<file path="config.mk">
export PLATFORM = asap7
export DESIGN_NAME = vend_timeout_scheduler
export DESIGN_NICKNAME = d
export VERILOG_FILES = /design/src/rtl/vend_timeout_scheduler_pkg.sv /design/src/rtl/vend_timeout_scheduler_prescaler.sv /design/src/rtl/vend_timeout_scheduler.sv
export SDC_FILE = /design/constraint.sdc
export NUM_CORES = 1
export LEC_CHECK = 0
export ABC_AREA = 1
export BUFFER_PORTS_ARGS = -buffer_cell BUFx2_ASAP7_75t_R
export CAP_MARGIN = 20
export CORE_MARGIN = 1
export CORE_UTILIZATION = 35
export CORNER = BC
export DETAILED_ROUTE_END_ITERATION = 12
export PLACE_DENSITY = 0.62
export SKIP_LAST_GASP = 1
export SYNTH_ARGS = -nofsm -noshare
export SYNTH_HDL_FRONTEND = slang
export SYNTH_SLANG_ARGS = --single-unit
export TNS_END_PERCENT = 20
</file>
<file path="constraint.sdc">
# times in ps, capacitances in fF
create_clock -name freq_in -period 170 [get_ports freq_in]
set_input_delay 8.5 -clock freq_in [delete_from_list [all_inputs] [get_ports freq_in]]
set_output_delay 8.5 -clock freq_in [all_outputs]
set_load 5 [all_outputs]
</file>
<file path="src/rtl/vend_timeout_scheduler_pkg.sv">
// Shared timer definitions: channel state encoding, tick divider derivation and a constant clog2.
package vend_timeout_scheduler_pkg;

  typedef enum logic {
    ST_IDLE = 1'b0,
    ST_RUN  = 1'b1
  } ch_state_e;

  function automatic int clog2(input int value);
    int r;
    r = 0;
    for (int v = value - 1; v > 0; v = v >> 1) begin
      r = r + 1;
    end
    return r;
  endfunction

  function automatic int calc_div(input int clk_hz, input int tick_hz);
    return clk_hz / tick_hz;
  endfunction

endpackage

</file>
<file path="src/rtl/vend_timeout_scheduler_prescaler.sv">
// Purpose: divides the board clock by DIV and emits a one-cycle tick on each wrap.
// Latency: tick is registered, high the cycle after the counter reaches DIV-1.
// Backpressure: none; when enable drops the counter snaps back to 0 so the next run starts exact.
module vend_timeout_scheduler_prescaler #(
  parameter int DIV   = 10,
  parameter int PRE_W = 4
) (
  input  logic freq_in,
  input  logic reset,
  input  logic enable,
  output logic tick
);
  localparam logic [PRE_W-1:0] LAST = PRE_W'(DIV - 1);

  logic [PRE_W-1:0] pre_cnt;

  always_ff @(posedge freq_in) begin
    if (reset) begin
      pre_cnt <= '0;
      tick    <= 1'b0;
    end else if (!enable) begin
      pre_cnt <= '0;
      tick    <= 1'b0;
    end else if (pre_cnt == LAST) begin
      pre_cnt <= '0;
      tick    <= 1'b1;
    end else begin
      pre_cnt <= pre_cnt + PRE_W'(1);
      tick    <= 1'b0;
    end
  end

endmodule

</file>
<file path="src/rtl/vend_timeout_scheduler.sv">
// Purpose: one shared 1 Hz prescaler feeding NUM_CH seconds countdowns with start/cancel/retrigger.
// Latency: busy one cycle after start; done N*DIV cycles after a start from all-idle; rd_sec 1 cycle.
// Backpressure: none; strobes accepted every cycle with priority cancel > start > tick.
module vend_timeout_scheduler
  import vend_timeout_scheduler_pkg::*;
#(
  parameter int CLK_HZ  = 27000000,
  parameter int TICK_HZ = 1,
  parameter int NUM_CH  = 4,
  parameter int SEC_W   = 6
) (
  input  logic                     freq_in,
  input  logic                     reset,
  input  logic [NUM_CH-1:0]        start,
  input  logic [NUM_CH*SEC_W-1:0]  load_sec,
  input  logic [NUM_CH-1:0]        cancel,
  output logic [NUM_CH-1:0]        busy,
  output logic [NUM_CH-1:0]        done,
  output logic                     tick,
  input  logic [clog2(NUM_CH)-1:0] rd_sel,
  output logic [SEC_W-1:0]         rd_sec
);
  localparam int DIV   = calc_div(CLK_HZ, TICK_HZ);
  localparam int PRE_W = clog2(DIV);

  logic             enable;
  logic [SEC_W-1:0] cnt_arr [NUM_CH];

  // Prescaler only runs while someone needs it, so a start from all-idle sees a full first second.
  assign enable = (|busy) | (|start);

  vend_timeout_scheduler_prescaler #(
    .DIV   (DIV),
    .PRE_W (PRE_W)
  ) u_prescaler (
    .freq_in (freq_in),
    .reset   (reset),
    .enable  (enable),
    .tick    (tick)
  );

  for (genvar i = 0; i < NUM_CH; i++) begin : g_ch
    ch_state_e        state;
    logic [SEC_W-1:0] cnt;
    logic [SEC_W-1:0] ld;
    logic             done_q;

    assign ld = load_sec[i*SEC_W +: SEC_W];

    always_ff @(posedge freq_in) begin
      if (reset) begin
        state  <= ST_IDLE;
        cnt    <= '0;
        done_q <= 1'b0;
      end else begin
        done_q <= 1'b0;
        if (cancel[i]) begin
          state <= ST_IDLE;
          cnt   <= '0;
        end else if (start[i]) begin
          // A zero load expires immediately rather than parking in RUN with nothing to count.
          if (ld == '0) begin
            state  <= ST_IDLE;
            cnt    <= '0;
            done_q <= 1'b1;
          end else begin
            state <= ST_RUN;
            cnt   <= ld;
          end
        end else if (state == ST_RUN && tick) begin
          if (cnt == SEC_W'(1)) begin
            state  <= ST_IDLE;
            cnt    <= '0;
            done_q <= 1'b1;
          end else begin
            cnt <= cnt - SEC_W'(1);
          end
        end
      end
    end

    assign busy[i]    = (state == ST_RUN);
    assign done[i]    = done_q;
    assign cnt_arr[i] = cnt;
  end

  always_ff @(posedge freq_in) begin
    if (reset) begin
      rd_sec <= '0;
    end else begin
      rd_sec <= cnt_arr[rd_sel];
    end
  end

endmodule

</file>
==> flow_summary.ini <==
[status]
outcome = completed

[layout]
nets = 720
register_area_sq_um = 18.7
multi_input_comb_area_sq_um = 36.5
final_cell_mix = BUFx2 (147), NOR2x1 (88), INVx1 (65), DFFHQNx1 (62), NAND2x1 (50)
fill_cells = 853
mostFrequentLayoutCell = BUFx2
syn2layout_area_growth_pct = 30.3
antenna_cells = 0
drive_gt1_share_pct = 38.8

[timing]
max_freq_mhz = 6060
fin_hold_ws_ps = 2.19
fin_worst_skew_ps = 3.15
drv_slew = 0
slew_headroom_pct = 81.9
finalSetupViolCount = 0
worst_slew_pin_slew_ps = 57.9
finalHoldViolations = 0
period_minus_slack_ps = 165
min_period_over_period_pct = 97.0
setup_ws_ps = 5.08
rsz0062_at_grt = true

[die]
fp-row-count = 48
die_h_um = 15.1
die_area_sq_um = 227
core-area_sq_um = 169
num_io_pins = 51
die_x_um = 15.1
start_util_pct = 35.5

[power_and_ir_drop]
leakage_nw = 49.4
pwr-share-comb_pct = 15.9
irDropWorstVdd_uv = 6710
p_sw_mw = 0.375
sw_frac_of_total_pct = 25.2
seqPwrFrac_pct = 40.3
power-per-cell-area_mw_per_mm2 = 19000
p_clk_share_pct = 43.7
p_int_mw = 1.11

[worst_setup_path]
critPathMaxFanout = 15
cp.arrival_ps = 203
critical-path-top-delay-family = simple AND/OR/NAND/NOR gates
startpoint_type = flop
cp_slowest_cell = DFFHQNx1
critPathRequiredTime_ps = 208
max_stage_delay_ps = 49
path_class = reg2reg
rrSetupSlack_ps = 5
crit_chain = NOR2x1, NAND2x1, NOR2x1, NAND2x1, OAI21x1, BUFx6f, AOI21x1
crit_path_end_kind = flop
path_buf_inv = 1

[synth]
synth_top_cell_area_share_pct = 31.2
seq_area_frac_synth_pct = 31.2
ys.warnings.count = 1
yosys.area.top_type = DFFHQNx1
synth_area_sq_um = 59.8
synth_cell_type_count = 25
syn_inst = 508
ys_seq_elements = 64
ys_top_cells_by_area = DFFHQNx1 (31%), NOR2x1 (13%), AOI21x1 (9.0%), NAND2x1 (7.3%), AO21x1 (5.0%)
syn_avg_cell_area_sq_um = 0.118
synth_nets = 544

[grt]
track_usage_pct = 6.68
grt_pass1_wl_mm = 1.99
grt_max_degree = 16
grt_pass1_vias = 4682
overflow = 0

[drt]
m4WireLength_um = 76
wirelength_mm = 1.19
vias = 4648
wl_per_cell_um = 1.51
antenna_left = 0
drt-vias-per-instance = 5.92
detailedRoute.firstIterationViolations = 41
drt-m2-wl_um = 441
dr.pass1.iters = 3
drc_errors = 0
dr_wl_m3_um = 631

[min_path]
min_path_type = in2reg

[cts]
cts_tree = done
h-tree-depth = 3
clkTransAtPathRegs_ps = 18
clockBufferDepth = 2
clkLatencyLatePin_ps = 48
cts-buffers-inserted = 9
clockRootBuffer = BUFx4
clock_sink_count = 64

[placement]
dp_slack_ps = 0.0631
place_congestion = 0.551
io_buffers = 50
hpwl_um = 921

[flow_run]
max-cap-violations = 0
## metal layers
layer  track usage [%]  share of wire (%)  up-vias
M1                   -                  -     1991
M2                13.3                 37     2470
M3                14.6                 53      151
M4                2.21                6.4       36
M5                2.12                3.1        0
M6                   0                  0        0
M7                   0                  0        -
## metrics by stage
step | power (mW) | TNS [ps] | utilization (%) | cells | instance area (sq um)
floorplan | 0.764 | -57.8 | - | 508 | 59.8
global placement | 0.808 | 0 | 40.4 | 671 | 68.1
detailed placement | 0.809 | 0 | 40.4 | 671 | 68.1
CTS | 1.49 | 0 | 46.2 | 784 | 77.8
global route | 1.52 | -1.35 | 46.2 | 785 | 78.0
finish | 1.48 | 0 | 46.2 | 785 | 78.0
## Yosys cell counts
| cell type | number |
|---|---|
| NOR2x1 | 88 |
| INVx1 | 65 |
| DFFHQNx1 | 64 |
| NAND2x1 | 50 |
| AOI21x1 | 46 |
| AO21x1 | 34 |
| OAI21x1 | 21 |
| AND3x1 | 19 |
| BUFx2 | 18 |
| OA21x2 | 16 |
| AND2x2 | 15 |
| OR2x2 | 13 |
| AOI22x1 | 11 |
| XOR2x2 | 9 |
| NAND3x1 | 7 |
| XNOR2x2 | 7 |
| AO22x1 | 6 |
| OR4x1 | 5 |
| AND4x1 | 4 |
| NOR3x1 | 4 |
| BUFx6f | 2 |
| BUFx4f | 1 |
| INVx3 | 1 |
| NAND2x2 | 1 |
| NOR2x2 | 1 |
## registers in the layout, indices dropped and copies added (netlist names)
signal / flops
g_ch.done_q: 4
g_ch.cnt: 24
g_ch.state: 4
u_prescaler.pre_cnt: 25
rd_sec: 6
u_prescaler.tick: 1
## worst paths after layout
path,startpoint,endpoint,depth (start not counted)
min reg2reg,u_prescaler.pre_cnt[23],u_prescaler.pre_cnt[23],3
max,u_prescaler.pre_cnt[12],u_prescaler.pre_cnt[18],7
min,load_sec[19],g_ch[3].cnt[1],4
max reg2reg,u_prescaler.pre_cnt[12],u_prescaler.pre_cnt[18],7
## worst reg2reg max path, delay by kind of cell (launching register included)
family	cells	stage delay [ps]
flops	1	49
compound gates	2	26
simple gates	4	59
buf+inv	1	22
## timing repair
| action | in CTS | in global routing |
|---|---|---|
| setup buffers | 0 | 1 |
| endpoints found under the setup margin | 0 | 15 |
| endpoints found under the hold margin | 39 | 0 |
| gates resized for setup | 0 | 2 |
| hold buffers | 97 | 0 |
## power groups by stage
stage	logic [mW]	clock network [mW]	registers, mW
6_report	0.237	0.649	0.599
2_1_floorplan	0.145	0	0.619
4_1_cts	0.235	0.656	0.599
3_5_place_dp	0.189	0	0.620
3_3_place_gp	0.188	0	0.620
5_1_grt	0.247	0.674	0.599
## cell type report
class | count | share of cell area [%]
multi-input cells | 357 | 46.9
inverters | 66 | 3.74
well taps | 96 | 3.59
clock inverters | 3 | 0.318
clock buffers | 13 | 3.16
flip-flops and latches | 64 | 24.0
repair buffers | 186 | 18.3
## logic make-up (layout without fill, tap and decap cells)
kind of cell,count (synthesis),after routing,share of synthesized area [%]
AND/OR/NAND/NOR,207,207,32.0
AO/OA/AOI/OAI,134,134,24.8
buffers and inverters,87,268,7.75
flip-flops,64,64,31.2
XOR/XNOR,16,16,4.29
Note: power is estimated with default switching activity, not from simulation.
